File: src/rtl/ws2812_pkg.sv
// ws2812_pkg: shared types and constants for the WS2812 serialiser.
//   state_e      : transmitter FSM states
//   *_DEF        : default bit/reset timing in sys_clk cycles at 50 MHz
//   G/R/B_*      : field offsets inside a 24-bit GRB pixel word
//   cnt_w()      : counter width for a modulus, never below 1 bit
package ws2812_pkg;

  typedef enum logic [1:0] {
    IDLE = 2'd0,
    LOAD = 2'd1,
    BIT  = 2'd2,
    RST  = 2'd3
  } state_e;

  localparam int T0H_DEF   = 20;     // 0.4 us high for a '0'
  localparam int T1H_DEF   = 40;     // 0.8 us high for a '1'
  localparam int T_BIT_DEF = 63;     // 1.26 us per bit
  localparam int T_RST_DEF = 15000;  // 300 us latch gap

  localparam int CYC_W = 16;         // cycle counter covers both bit and gap timing

  localparam int G_MSB = 23;
  localparam int G_LSB = 16;
  localparam int R_MSB = 15;
  localparam int R_LSB = 8;
  localparam int B_MSB = 7;
  localparam int B_LSB = 0;

  function automatic int cnt_w(input int n);
    return (n > 1) ? $clog2(n) : 1;
  endfunction

endpackage

File: src/rtl/ws2812_tx_if.sv
// ws2812_tx_if: handshake between the matrix config/draw stage and ws2812_tx.
//   ws2812_start : frame request (config -> tx)
//   cfg_data     : GRB colour of the current LED (config -> tx)
//   cfg_start    : advance-to-next-LED pulse (tx -> config)
//   busy         : transmitter not idle (tx -> config)
// master = config stage, slave = transmitter.
interface ws2812_tx_if;
  logic        ws2812_start;
  logic [23:0] cfg_data;
  logic        cfg_start;
  logic        busy;

  modport master (output ws2812_start, output cfg_data, input cfg_start, input busy);
  modport slave  (input ws2812_start, input cfg_data, output cfg_start, output busy);
endinterface

File: src/rtl/ws2812_bit_enc.sv
// ws2812_bit_enc: per-bit line shaping.
//   bit_val : value of the bit being sent
//   cyc_cnt : cycle position inside the bit period
//   hi      : line should be high at this position
//   bit_end : last cycle of the bit period
module ws2812_bit_enc
  import ws2812_pkg::*;
#(
  parameter int T0H   = T0H_DEF,
  parameter int T1H   = T1H_DEF,
  parameter int T_BIT = T_BIT_DEF
) (
  input  logic             bit_val,
  input  logic [CYC_W-1:0] cyc_cnt,
  output logic             hi,
  output logic             bit_end
);
  assign hi      = cyc_cnt < (bit_val ? CYC_W'(T1H) : CYC_W'(T0H));
  assign bit_end = cyc_cnt == CYC_W'(T_BIT - 1);
endmodule

File: src/rtl/ws2812_tx.sv
// ws2812_tx: serialises NUM_LED GRB pixels per frame onto the WS2812 line,
// then holds the line low for the latch gap.
//   sys_clk, sys_rst_n : clock, async active-low reset
//   cfg (slave)        : ws2812_start / cfg_data in, cfg_start / busy out
//   dout               : WS2812 data line (registered)
// Optional (WS2812_TX_STAT_EN):
//   frame_done : one-cycle pulse on the last gap cycle
//   frame_cnt  : wrapping count of frame_done pulses
module ws2812_tx
  import ws2812_pkg::*;
#(
  parameter int NUM_LED = 64,
  parameter int T0H     = T0H_DEF,
  parameter int T1H     = T1H_DEF,
  parameter int T_BIT   = T_BIT_DEF,
  parameter int T_RST   = T_RST_DEF
) (
  input  logic        sys_clk,
  input  logic        sys_rst_n,
  ws2812_tx_if.slave  cfg,
  output logic        dout
`ifdef WS2812_TX_STAT_EN
  ,
  output logic        frame_done,
  output logic [15:0] frame_cnt
`endif
);
  localparam int LED_W = cnt_w(NUM_LED);

  state_e           state, state_nxt;
  logic [CYC_W-1:0] cyc_cnt, cyc_nxt;
  logic [4:0]       bit_cnt, bit_nxt;
  logic [LED_W-1:0] led_cnt, led_nxt;
  logic [23:0]      sh, sh_nxt;
  logic             pending, pending_nxt;
  logic             cfg_start_q, cfg_start_nxt;
  logic             dout_nxt;
  logic             enc_hi, bit_end, rst_end;

  ws2812_bit_enc #(.T0H(T0H), .T1H(T1H), .T_BIT(T_BIT)) u_enc (
    .bit_val (sh[G_MSB]),
    .cyc_cnt (cyc_cnt),
    .hi      (enc_hi),
    .bit_end (bit_end)
  );

  assign rst_end   = (state == RST) && (cyc_cnt == CYC_W'(T_RST - 1));
  assign cfg.busy      = (state != IDLE);
  assign cfg.cfg_start = cfg_start_q;

  always_comb begin
    state_nxt     = state;
    cyc_nxt       = cyc_cnt;
    bit_nxt       = bit_cnt;
    led_nxt       = led_cnt;
    sh_nxt        = sh;
    pending_nxt   = pending;
    cfg_start_nxt = 1'b0;
    dout_nxt      = 1'b0;

    // a request while busy is remembered once; it is consumed at the end of the gap
    if (cfg.ws2812_start && state != IDLE) pending_nxt = 1'b1;

    case (state)
      IDLE: if (cfg.ws2812_start) state_nxt = LOAD;
      LOAD: begin
        sh_nxt    = cfg.cfg_data;
        bit_nxt   = '0;
        cyc_nxt   = '0;
        state_nxt = BIT;
      end
      BIT: begin
        dout_nxt = enc_hi;
        if (!bit_end) begin
          cyc_nxt = cyc_cnt + 1'b1;
        end else if (bit_cnt != 5'd23) begin
          sh_nxt  = {sh[22:0], 1'b0};
          bit_nxt = bit_cnt + 1'b1;
          cyc_nxt = '0;
        end else begin
          // registered below, so the pulse lands in the following LOAD/first RST cycle
          cfg_start_nxt = 1'b1;
          cyc_nxt       = '0;
          if (led_cnt == LED_W'(NUM_LED - 1)) begin
            led_nxt   = '0;
            state_nxt = RST;
          end else begin
            led_nxt   = led_cnt + 1'b1;
            state_nxt = LOAD;
          end
        end
      end
      RST: begin
        if (!rst_end) begin
          cyc_nxt = cyc_cnt + 1'b1;
        end else begin
          cyc_nxt     = '0;
          pending_nxt = 1'b0;
          state_nxt   = (pending || cfg.ws2812_start) ? LOAD : IDLE;
        end
      end
      default: state_nxt = IDLE;
    endcase
  end

  always_ff @(posedge sys_clk or negedge sys_rst_n) begin
    if (!sys_rst_n) begin
      state       <= IDLE;
      cyc_cnt     <= '0;
      bit_cnt     <= '0;
      led_cnt     <= '0;
      sh          <= '0;
      pending     <= 1'b0;
      cfg_start_q <= 1'b0;
      dout        <= 1'b0;
    end else begin
      state       <= state_nxt;
      cyc_cnt     <= cyc_nxt;
      bit_cnt     <= bit_nxt;
      led_cnt     <= led_nxt;
      sh          <= sh_nxt;
      pending     <= pending_nxt;
      cfg_start_q <= cfg_start_nxt;
      dout        <= dout_nxt;
    end
  end

`ifdef WS2812_TX_STAT_EN
  logic [15:0] frame_cnt_q;

  assign frame_done = rst_end;
  assign frame_cnt  = frame_cnt_q;

  always_ff @(posedge sys_clk or negedge sys_rst_n) begin
    if (!sys_rst_n)   frame_cnt_q <= '0;
    else if (rst_end) frame_cnt_q <= frame_cnt_q + 16'd1;
  end
`endif

endmodule

File: src/flat_wrapper.sv
// flat-port wrapper written by rule: the top's interface ports become plain ports
module ws2812_tx_flat import ws2812_pkg::*;
#(
  parameter int NUM_LED = 64,
  parameter int T0H     = T0H_DEF,
  parameter int T1H     = T1H_DEF,
  parameter int T_BIT   = T_BIT_DEF,
  parameter int T_RST   = T_RST_DEF
)
  (sys_clk, sys_rst_n, dout, cfg_ws2812_start, cfg_cfg_data, cfg_cfg_start, cfg_busy);
  ws2812_tx_if cfg_i ();
  input  logic sys_clk;
  input  logic sys_rst_n;
  output logic dout;
  input wire logic [$bits(cfg_i.ws2812_start)-1:0] cfg_ws2812_start;
  input wire logic [$bits(cfg_i.cfg_data)-1:0] cfg_cfg_data;
  output wire logic [$bits(cfg_i.cfg_start)-1:0] cfg_cfg_start;
  output wire logic [$bits(cfg_i.busy)-1:0] cfg_busy;
  assign cfg_i.ws2812_start = cfg_ws2812_start;
  assign cfg_i.cfg_data = cfg_cfg_data;
  assign cfg_cfg_start = cfg_i.cfg_start;
  assign cfg_busy = cfg_i.busy;
  ws2812_tx #(.NUM_LED(NUM_LED), .T0H(T0H), .T1H(T1H), .T_BIT(T_BIT), .T_RST(T_RST)) u_core (.sys_clk(sys_clk), .sys_rst_n(sys_rst_n), .cfg(cfg_i), .dout(dout));
endmodule
File: config.mk
export PLATFORM = asap7
export DESIGN_NAME = ws2812_tx_flat
export DESIGN_NICKNAME = d
export VERILOG_FILES = /design/src/rtl/ws2812_pkg.sv /design/src/rtl/ws2812_tx_if.sv /design/src/rtl/ws2812_bit_enc.sv /design/src/rtl/ws2812_tx.sv /design/src/flat_wrapper.sv
export SDC_FILE = /design/constraint.sdc
export NUM_CORES = 1
export LEC_CHECK = 0
export BUFFER_PORTS_ARGS = -buffer_cell BUFx2_ASAP7_75t_R
export CAP_MARGIN = 20
export CORE_ASPECT_RATIO = 0.8
export CORE_MARGIN = 1
export CORE_UTILIZATION = 55
export CORNER = BC
export DETAILED_ROUTE_END_ITERATION = 6
export MAX_ROUTING_LAYER = M5
export PLACE_DENSITY = 0.78
export SYNTH_ARGS = -nofsm -noshare
export SYNTH_HDL_FRONTEND = slang
export SYNTH_SLANG_ARGS = --single-unit
File: constraint.sdc
# times in ps, capacitances in fF
create_clock -name sys_clk -period 370 [get_ports sys_clk]
set_input_delay 18.5 -clock sys_clk [delete_from_list [all_inputs] [get_ports sys_clk]]
set_output_delay 18.5 -clock sys_clk [all_outputs]
set_load 1 [all_outputs]
## Word level (Yosys, flattened, before mapping)

Index checks and enable logic that the tools add are counted.

- Word-level logic and storage cells: 60
- Latch bits: 0
- Memories kept: 0
- ROM bits: 0
- Flip-flop bits (word level): 56
- RAM bits: 0
- Input bits: 27

- Equality and inequality tests: 12
- Order comparisons: 1
- Shifts and indexed selects: 0
- Div/mod/pow operators: 0
- Add/subtract/negate cells: 3
- Multipliers: 0
- Reduce and logical (&&, ||, !) cells: 10
- Mux-type cells: 25
- Bitwise operators: 1

Operators with widths:

| operator | count |
|---|---|
| 2-to-1 mux 24 bit | 2 |
| one-hot mux 16 bit (3 select lines) | 1 |
| one-hot mux 24 bit (2 select lines) | 1 |
| 2-to-1 mux 16 bit | 2 |
| adder 16 x 1 -> 16 bit, second input constant | 1 |
| equality test 16 x 14 -> 1 bit, second input constant | 1 |
| equality test 16 x 6 -> 1 bit, second input constant | 1 |
| < comparator 16 bit | 1 |
| 2-to-1 mux 6 bit | 2 |
| 2-to-1 mux 2 bit | 5 |
| 2-to-1 mux 5 bit | 2 |
| one-hot mux 5 bit (2 select lines) | 1 |
| 2-to-1 mux 1 bit | 8 |
| one-hot mux 2 bit (4 select lines) | 1 |
| adder 6 x 1 -> 6 bit, second input constant | 1 |
| equality test 6 bit, second input constant | 1 |
| != test 2 x 1 -> 1 bit, second input constant | 3 |
| AND reduction 3 bit | 2 |
| adder 5 x 1 -> 5 bit, second input constant | 1 |
| != test 5 bit, second input constant | 1 |
| equality test 2 bit, second input constant | 2 |
| != test 2 bit, second input constant | 2 |
| AND reduction 4 bit | 1 |
| nonzero test 2 bit | 2 |
| 6 further kinds | 7 |

## Logic depth before layout (Yosys ltp)

Gate-level depths: netlist (run 1).

- Depth after elaboration: 5
- Depth in mapped cells: 8
- Gate-level depth less buffers: 5

## Hierarchy

A second synthesis (run 1) with hierarchy kept.

- Cells, all modules: 288
- Area total of the unflattened synthesis: 43.376 µm²

By module, submodules not included:

| module | times used | area an instance (µm²) | seq. area each (µm²) | cells an instance |
|---|---|---|---|---|
| ws2812_tx | 1 | 42.297 | 21.228 | 276 |
| ws2812_bit_enc | 1 | 1.079 | 0.000 | 12 |

## Worst setup path before layout (run 1)

OpenSTA, ideal clock, no wires.

- Kind: flip-flop to flip-flop
- From: register u_core.cyc_cnt[4]
- To: register u_core.led_cnt[2]
- Data required time: 355.3 ps
- Path buffers: 2
- Data arrival time: 216.8 ps
- Clock period less this slack: 231.5 ps
- Stages on the path, launching flop included: 8
- Library setup time: 14.7 ps
- Slack: 138.5 ps
- Cell sequence: DFFASRHQNx1 BUFx4f OR4x1 OR3x2 OR4x1 BUFx3 OR3x1 XOR2x2

- Longest elaborated chain between the ends: 2

RTL lines:

| item | RTL line | source |
|---|---|---|
| start, declared | ws2812_tx.sv:31 | `logic [CYC_W-1:0] cyc_cnt, cyc_nxt;` |
| start signal, assigned | ws2812_tx.sv:118 | `cyc_cnt <= cyc_nxt;` |
| equality test 16 x 6 -> 1 bit | ws2812_bit_enc.sv:19 | `assign bit_end = cyc_cnt == CYC_W'(T_BIT - 1);` |
| AND reduction 3 bit (no source line) | n/a |  |
| end signal, assigned | ws2812_tx.sv:120 | `led_cnt <= led_nxt;` |
| end, declared | ws2812_tx.sv:33 | `logic [LED_W-1:0] led_cnt, led_nxt;` |

Every way passes these cells.
A chain may end at the register's enable or synchronous reset.

## Worst setup path in the final report (run 1)

- From: register u_core.state[1]
- To: register u_core.sh[21]

- Longest elaborated chain between the ends: 3

RTL lines:

| item | RTL line | source |
|---|---|---|
| start, declared | ws2812_tx.sv:30 | `state_e state, state_nxt;` |
| start signal, assigned | ws2812_tx.sv:117 | `state <= state_nxt;` |
| equality test 2 bit or equality test 2 x 1 -> 1 bit (tied branches) | ws2812_tx.sv:64 | `case (state)` |
| != test 2 x 1 -> 1 bit (no source line) or nonzero test 2 bit (tied branches) | n/a |  |
| AND reduction 3 bit (no source line) | n/a |  |
| end signal, assigned | ws2812_tx.sv:121 | `sh <= sh_nxt;` |
| end, declared | ws2812_tx.sv:34 | `logic [23:0] sh, sh_nxt;` |

Parallel ways exist; a longest one is shown, timed or not.

==> results of run 1 <==
[synth_stat cells]
cell type     n  area (µm²)
AND2x2       12        1.05
AND3x1       13        1.14
AND4x1        5       0.510
AND5x1        1       0.117
AO211x2       1       0.233
AO21x1       10       0.875
AO22x1       25        3.28
AO32x1        2       0.233
AOI21x1       2       0.233
AOI221x1      1       0.204
AOI22x1      23        3.35
BUFx2         9       0.656
BUFx3         3       0.262
BUFx4f        3       0.350
DFFASRHQNx1  56        21.2
INVx1        51        2.23
NAND2x1       7       0.612
NAND3x1       2       0.321
NOR2x1        7       0.612
NOR3x1        1       0.160
OA211x2       2       0.233
OA21x2        7       0.714
OA31x2        1       0.219
OAI21x1       5       0.583
OAI22x1       2       0.292
OR2x2         4       0.350
OR3x1        18        1.57
OR3x2         1       0.102
OR4x1         5       0.510
OR5x1         7       0.816
TIEHIx1       1      0.0437
XNOR2x2       5       0.802
XOR2x2        4       0.642
[power groups by stage]
stage / logic, µW / registers (µW) / clock network [µW]
after floorplan: 11.1 / 164 / 0
after global placement: 22.3 / 165 / 0
after detailed placement: 22.3 / 165 / 0
after CTS: 28.4 / 160 / 99.6
after global routing: 30.7 / 161 / 104
final: 28.5 / 160 / 97.2
[metrics by stage]
step | cell area (µm²) | utilization (%) | power (µW)
global placement | 49.7 | 63.6 | 187
finish | 52.2 | 66.8 | 286
floorplan | 46.9 | - | 175
CTS | 52.2 | 66.8 | 288
global route | 52.2 | 66.8 | 295
detailed placement | 49.7 | 63.6 | 187
[cell families after synthesis]
| group | after synthesis |
|---|---|
| simple gates | 83 |
| compound gates | 81 |
| buf+inv | 66 |
| flops | 56 |
| xor+xnor | 9 |
| other cells | 1 |
[state kept, by name, summed over array words and instances, names as in the netlist]
| register | count |
|---|---|
| u_core.led_cnt | 6 |
| u_core.dout | 1 |
| u_core.sh | 24 |
| u_core.cfg.cfg_start | 1 |
| u_core.state | 2 |
| u_core.bit_cnt | 5 |
| u_core.cyc_cnt | 16 |
| u_core.pending | 1 |
[routing by layer]
metal | up-vias | GRT usage [%] | share of wire (%)
M5 | 0 | 1.69 | 2.7
M1 | 1194 | - | -
M3 | 162 | 15.6 | 49
M4 | 25 | 1.79 | 8.1
M6 | 0 | - | 0
M2 | 1685 | 19.8 | 40
M7 | - | - | 0
[worst paths after layout]
path                                       start                end  slack (ps)  cells after the start
worst max-delay path             u_core.state[1]      u_core.sh[21]          95                      5
worst min-delay path                   sys_rst_n  u_core.led_cnt[5]          -5                      1
worst max register to register   u_core.state[1]      u_core.sh[21]          95                      5
worst min register to register     u_core.sh[14]      u_core.sh[14]          37                      1
max in group asynchronous              sys_rst_n    u_core.state[1]         318                      1
min in group sys_clk            cfg_cfg_data[16]      u_core.sh[16]           7                      5
[area by class of cell]
type	instances	area, µm²	share of cell area [%]
Clock inverter	3	0.219	0.419
Tap cell	58	1.69	3.24
Clock buffer	5	0.365	0.698
Sequential cell	56	21.2	40.6
Tie cell	56	2.45	4.69
Inverter	51	2.23	4.27
Multi-Input combinational cell	173	19.8	37.9
Timing Repair Buffer	58	4.27	8.18
[critical path, delay by kind of cell, from the launching register on]
family / cells / cell delay (ps)
AOI/OAI and AO/OA: 2 / 50
buffers and inverters: 1 / 31
DFF: 1 / 77
and+or+nand+nor: 2 / 96
==> reports/metrics.csv, run 1 <==
stage,metric,value,unit
cells_and_area,final_common_cell,BUFx2,
timing,fin_crit,275,ps
setup_path,endpoint_kind,flop,
placement,place_inst,426,
cts,path_clk_slew,37,ps
cts,cts_hold_buf,26,
status,violations,hold timing,
logic_synthesis,ys_warn_count,1,
cts,postCtsSetupRepairBufs,0,
power,p_per_area,5480,mW/mm²
die,dieHeight,10.0,µm
setup_path,crit_path_max_incr_delay,77,ps
timing,hold_viol_final,4,
logic_synthesis,synthAdderAreaFrac,0,%
logic_synthesis,synth_comb_area_leader,compound AO/OA/AOI/OAI gates,
timing,relSlewSlack,35.3,%
routing,wl_m4,62,µm
logic_synthesis,ys_ff_latch,56,
cells_and_area,syn_to_final_growth,17.3,%
power,p_leak,0.0236,µW
cts,insertion_delay,44,ps
placement,place.gp.congestion,0.636,
hold_path,hold_path_class,input port to async pin,
timing,fin_crit_sh,74.5,%
global_routing,grt.overflow.total,0,
power,netSwitchingFraction,32.5,%
die,fp-row-count,29,
placement,io_buffer_count,29,
cts,clk_path_buf_depth,2,
logic_synthesis,postSynthAreaPerCell,0.150,µm²
logic_synthesis,synth-simple-area-share,17.7,%
routing,drt_iter0_drc,56,
status,status,"finished, violations left",
die,fp.coreArea,78.2,µm²
timing,fmax,3630,MHz
routing,dr.pass1.iters,3,
timing,report.final.slew_viol_count,0,
routing,post-route-drc-count,0,
setup_path,worstPathArrival,304,ps
cells_and_area,antenna_cells,0,
routing,vias,3066,
cts,cts_tree,built,
timing,hold_ws,-5.40,ps
cells_and_area,finalNonFillerCells,460,
routing,wl_m3,375,µm
die,die-area,121,µm²
power,p_switching,92.9,µW
routing,wl_per_cell,1.67,µm
routing,m2_length,307,µm
logic_synthesis,synth_compound_area_share,23.5,%
setup_path,critPathLaunchType,flop,
logic_synthesis,ys_types,33,
timing,rsz0062_at_grt,no,
routing,vias_per_cell,6.67,
global_routing,grt_pass1_vias,2936,
timing,setup_violations,0,
die,start_util,56.9,%
power,combPwrFrac,10.0,%
die,io_pins,30,
global_routing,grt_pass1_wl,1.29,mm
global_routing,grt_max_degree,57,
logic_synthesis,syn_area,44.5,µm²
global_routing,grt_usage,10.4,%
placement,place_ws,102,ps
cts,cts_made_buffers,5,
cells_and_area,nets,428,
logic_synthesis,yosysSeqAreaShare,47.7,%
routing,wl,766,µm
timing,skew,5.57,ps
run,drv_cap,0,
cells_and_area,n_fill_cell,414,
cts,cts_htree_levels,2,
setup_path,critPathSlowestCell,DFFASRHQNx1,
setup_path,cp_max_fo,25,
cts,cts.sinks,56,
logic_synthesis,synthXorXnorAreaFrac,3.24,%
power,p_int,193,µW
power,clkPwrFrac,34.0,%
setup_path,crit_required,398,ps
timing,tns,0,ps
cts,cts_root_buf,BUFx2,
logic_synthesis,synthCells,296,
power,peakVddDrop,2320,µV
placement,dp_hpwl,542,µm
timing,tightestPinTransition,207,ps
power,seqPwrFrac,56.0,%
die,dieWidth,12.1,µm
timing,fin_ws,94.5,ps
routing,ant_nets,0,
cells_and_area,mostFrequentLayoutCells,"60 x BUFx2, 56 x DFFASRHQNx1, 56 x TIEHIx1",
setup_path,cp_cell_sequence,"INVx1, NAND2x1, NOR3x1, AO22x1, AOI22x1",
setup_path,crit_type,flop to flop,
cells_and_area,drive_gt1_share,25.6,%
cts,post_cts_resized,0,
No activity file was read; power rests on OpenSTA's default activity.
==> run 2, diff against run 1 <==
==> constraint.sdc (replaced) <==
# times in ps, capacitances in fF
create_clock -name sys_clk -period 260 [get_ports sys_clk]
set_input_delay 13 -clock sys_clk [delete_from_list [all_inputs] [get_ports sys_clk]]
set_output_delay 13 -clock sys_clk [all_outputs]
set_load 1 [all_outputs]
==> run 2 against run 1 <==
Net effect: the run now ends clean; hold slack improved by 5.4 ps; non-clock buffer count rose by 6; first-iteration DRC count rose by 150%; global-route usage fell by 0.093 points; via count rose by 0.91%; register-to-register slack got worse by 75 ps; die area did not move; critical path type unchanged; design area rose by 1.5%; sequential power rose by 43%; critical path depth did not move; utilization rose by 0.97 points; highest routed layer unchanged; clock-buffer cell count rose by 1; largest cell class unchanged.
==> reports/metrics.csv, run 2 (synthesis gave the netlist of run 1 again) <==
stage,metric,value,unit,change
power,combPwrFrac,9.4,%,was 10.0%
status,status,completed,,"was finished, violations left"
routing,vias,3094,,was 3066
setup_path,r2r_setup_slack,19,ps,was 95 ps
setup_path,cp-startpoint,u_core.cyc_cnt[8],,was u_core.state[1]
global_routing,grt_max_degree,57,,unchanged
die,fp-row-count,29,,unchanged
setup_path,reg2regPathDepth,5,,unchanged
timing,skew,4.78,ps,was 5.57 ps
cells_and_area,drive_gt1_share,26.7,%,was 25.6%
timing,tightestPinTransition,181,ps,was 207 ps
timing,rsz0062_at_grt,no,,unchanged
routing,vias_per_cell,6.64,,was 6.67
setup_path,path_buf_inv,0,,was 1
cts,cts_tree,built,,unchanged
cells_and_area,syn_to_final_growth,19.0,%,was 17.3%
die,io_pins,30,,unchanged
routing,ant_nets,0,,unchanged
timing,setup_violations,0,,unchanged
setup_path,cp_max_fo,7,,was 25
cells_and_area,post-route-util,67.7,%,was 66.8%
routing,dr.pass1.iters,4,,was 3
setup_path,crit_type,flop to flop,,unchanged
setup_path,cp_cell_sequence,"AND4x1, NAND3x1, OR4x1, OR3x1, XOR2x2",,"was INVx1, NAND2x1, NOR3x1, AO22x1, AOI22x1"
setup_path,endpoint_kind,flop,,unchanged
setup_path,critPathTopFamily,simple AND/OR/NAND/NOR gates,,unchanged
setup_path,crit_required,291,ps,was 398 ps
cts,cts.sinks,56,,unchanged
global_routing,grt_pass1_wl,1.28,mm,was 1.29 mm
global_routing,grt_pass1_vias,2853,,was 2936
timing,hold_viol_final,0,,was 4
global_routing,grt.overflow.total,0,,unchanged
run,drv_cap,0,,unchanged
setup_path,cp.depth,5,,unchanged
power,p_switching,131,µW,was 92.9 µW
cells_and_area,mostFrequentLayoutCells,"60 x BUFx2, 56 x DFFASRHQNx1, 56 x TIEHIx1",,unchanged
timing,fin_crit_sh,92.6,%,was 74.5%
routing,drt_iter0_drc,138,,was 56
routing,wl,764,µm,was 766 µm
cts,cts_made_buffers,5,,unchanged
routing,wl_per_cell,1.64,µm,was 1.67 µm
placement,place.gp.congestion,0.569,,was 0.636
power,netSwitchingFraction,30.4,%,was 32.5%
setup_path,worstPathArrival,271,ps,was 304 ps
cts,insertion_delay,44,ps,about the same
setup_path,critPathSlowestCell,DFFASRHQNx1,,unchanged
cells_and_area,final_common_cell,BUFx2,,unchanged
cells_and_area,registers.top_by_ff_count,u_core.sh,,unchanged
power,p_per_area,8110,mW/mm²,was 5480 mW/mm²
power,p_int,299,µW,was 193 µW
hold_path,hold_path_class,input port to async pin,,unchanged
setup_path,crit_path_max_incr_delay,59,ps,was 77 ps
cells_and_area,n_fill_cell,407,,was 414
cts,cts_htree_levels,2,,unchanged
power,p_leak,0.0247,µW,was 0.0236 µW
global_routing,grt_usage,10.3,%,was 10.4%
die,dieHeight,10.0,µm,unchanged
cells_and_area,nets,434,,was 428
setup_path,cp-endpoint,u_core.led_cnt[4],,was u_core.sh[21]
cts,cts_root_buf,BUFx2,,unchanged
setup_path,timing.rr.end,u_core.led_cnt[4],,was u_core.sh[21]
timing,tns,0,ps,unchanged
placement,dp_hpwl,538,µm,was 542 µm
cts,path_clk_slew,36,ps,was 37 ps
die,die-area,121,µm²,unchanged
placement,io_buffer_count,29,,unchanged
timing,fmax,4150,MHz,was 3630 MHz
power,peakVddDrop,3740,µV,was 2320 µV
timing,report.final.slew_viol_count,0,,unchanged
die,dieWidth,12.1,µm,unchanged
cts,post_cts_resized,0,,unchanged
routing,post-route-drc-count,0,,unchanged
cells_and_area,reg_top3,"u_core.sh: 24 flops, u_core.cyc_cnt: 16 flops, u_core.led_cnt: 6 flops",,unchanged
setup_path,critPathLaunchType,flop,,unchanged
setup_path,reg2reg_from,u_core.cyc_cnt[8],,was u_core.state[1]
cells_and_area,largest_reg_flops,24,,unchanged
power,seqPwrFrac,53.1,%,was 56.0%
cells_and_area,antenna_cells,0,,unchanged
timing,fin_crit,241,ps,was 275 ps
die,fp.coreArea,78.2,µm²,unchanged
timing,relSlewSlack,43.5,%,was 35.3%
die,start_util,56.9,%,unchanged
cts,clk_path_buf_depth,2,,unchanged
power,clkPwrFrac,37.5,%,was 34.0%
## run 2: layout make-up
class                           instances  area, µm²  area share [%]
Timing Repair Buffer                   64       4.86            9.16
Clock inverter                          2      0.160           0.303
Clock buffer                            6      0.598            1.13
Tie cell                               56       2.45            4.62
Tap cell                               58       1.69            3.19
Sequential cell                        56       21.2            40.1
Inverter                               51       2.23            4.21
Multi-Input combinational cell        173       19.8            37.3
## run 2: worst min path at each step
stage                     startpoint           endpoint  slack, ps  cells after the start
global route        cfg_cfg_data[15]      u_core.sh[15]          1                      5
global placement     cfg_cfg_data[0]       u_core.sh[0]         33                      2
CTS                 cfg_cfg_data[16]      u_core.sh[16]          2                      5
finish                     sys_rst_n  u_core.led_cnt[0]       0.02                      1
floorplan                  sys_rst_n  u_core.bit_cnt[0]         -4                      0
detailed placement   cfg_cfg_data[0]       u_core.sh[0]         33                      2
## run 2: worst register-to-register path, stage delays in order, from the launching register on
cell         delay (ps)
DFFASRHQNx1          59
AND4x1               39
NAND3x1              23
OR4x1                50
OR3x1                31
XOR2x2               25
## run 2: repair_timing
item | 4_1_cts | 5_1_grt
hold endpoints to repair | 25 | 0
hold buffers | 26 | 0
setup buffers | 0 | 0
setup endpoints to repair | 0 | 0
## run 2: per-stage QoR
step                instance area (µm²)  setup slack, ps  cells  power, µW  hold slack, ps
floorplan                          46.9             28.5    351        250           -3.90
global placement                   50.3             32.2    432        266            32.9
detailed placement                 50.3             27.9    432        266            32.9
CTS                                53.0             21.4    466        432            1.65
global route                       53.0             13.2    466        442            1.11
finish                             53.0             19.2    466        430          0.0161
## run 2: metal layers
metal | share of wire, % | vias up | track usage, % | wire [µm]
M1 | - | 1206 | - | -
M2 | 39 | 1655 | 19.5 | 297
M3 | 48 | 211 | 15.7 | 370
M4 | 9.7 | 22 | 1.59 | 74
M5 | 3.0 | 0 | 1.76 | 23
M6 | 0 | 0 | - | 0
M7 | 0 | - | - | 0
## run 2: power by group through the flow
stage	logic, µW	clock network [µW]	registers (µW)
after floorplan	15.7	0	234
after global placement	31.4	0	235
after detailed placement	31.6	0	235
after CTS	40.2	164	228
after global routing	43.5	170	229
final	40.4	161	228
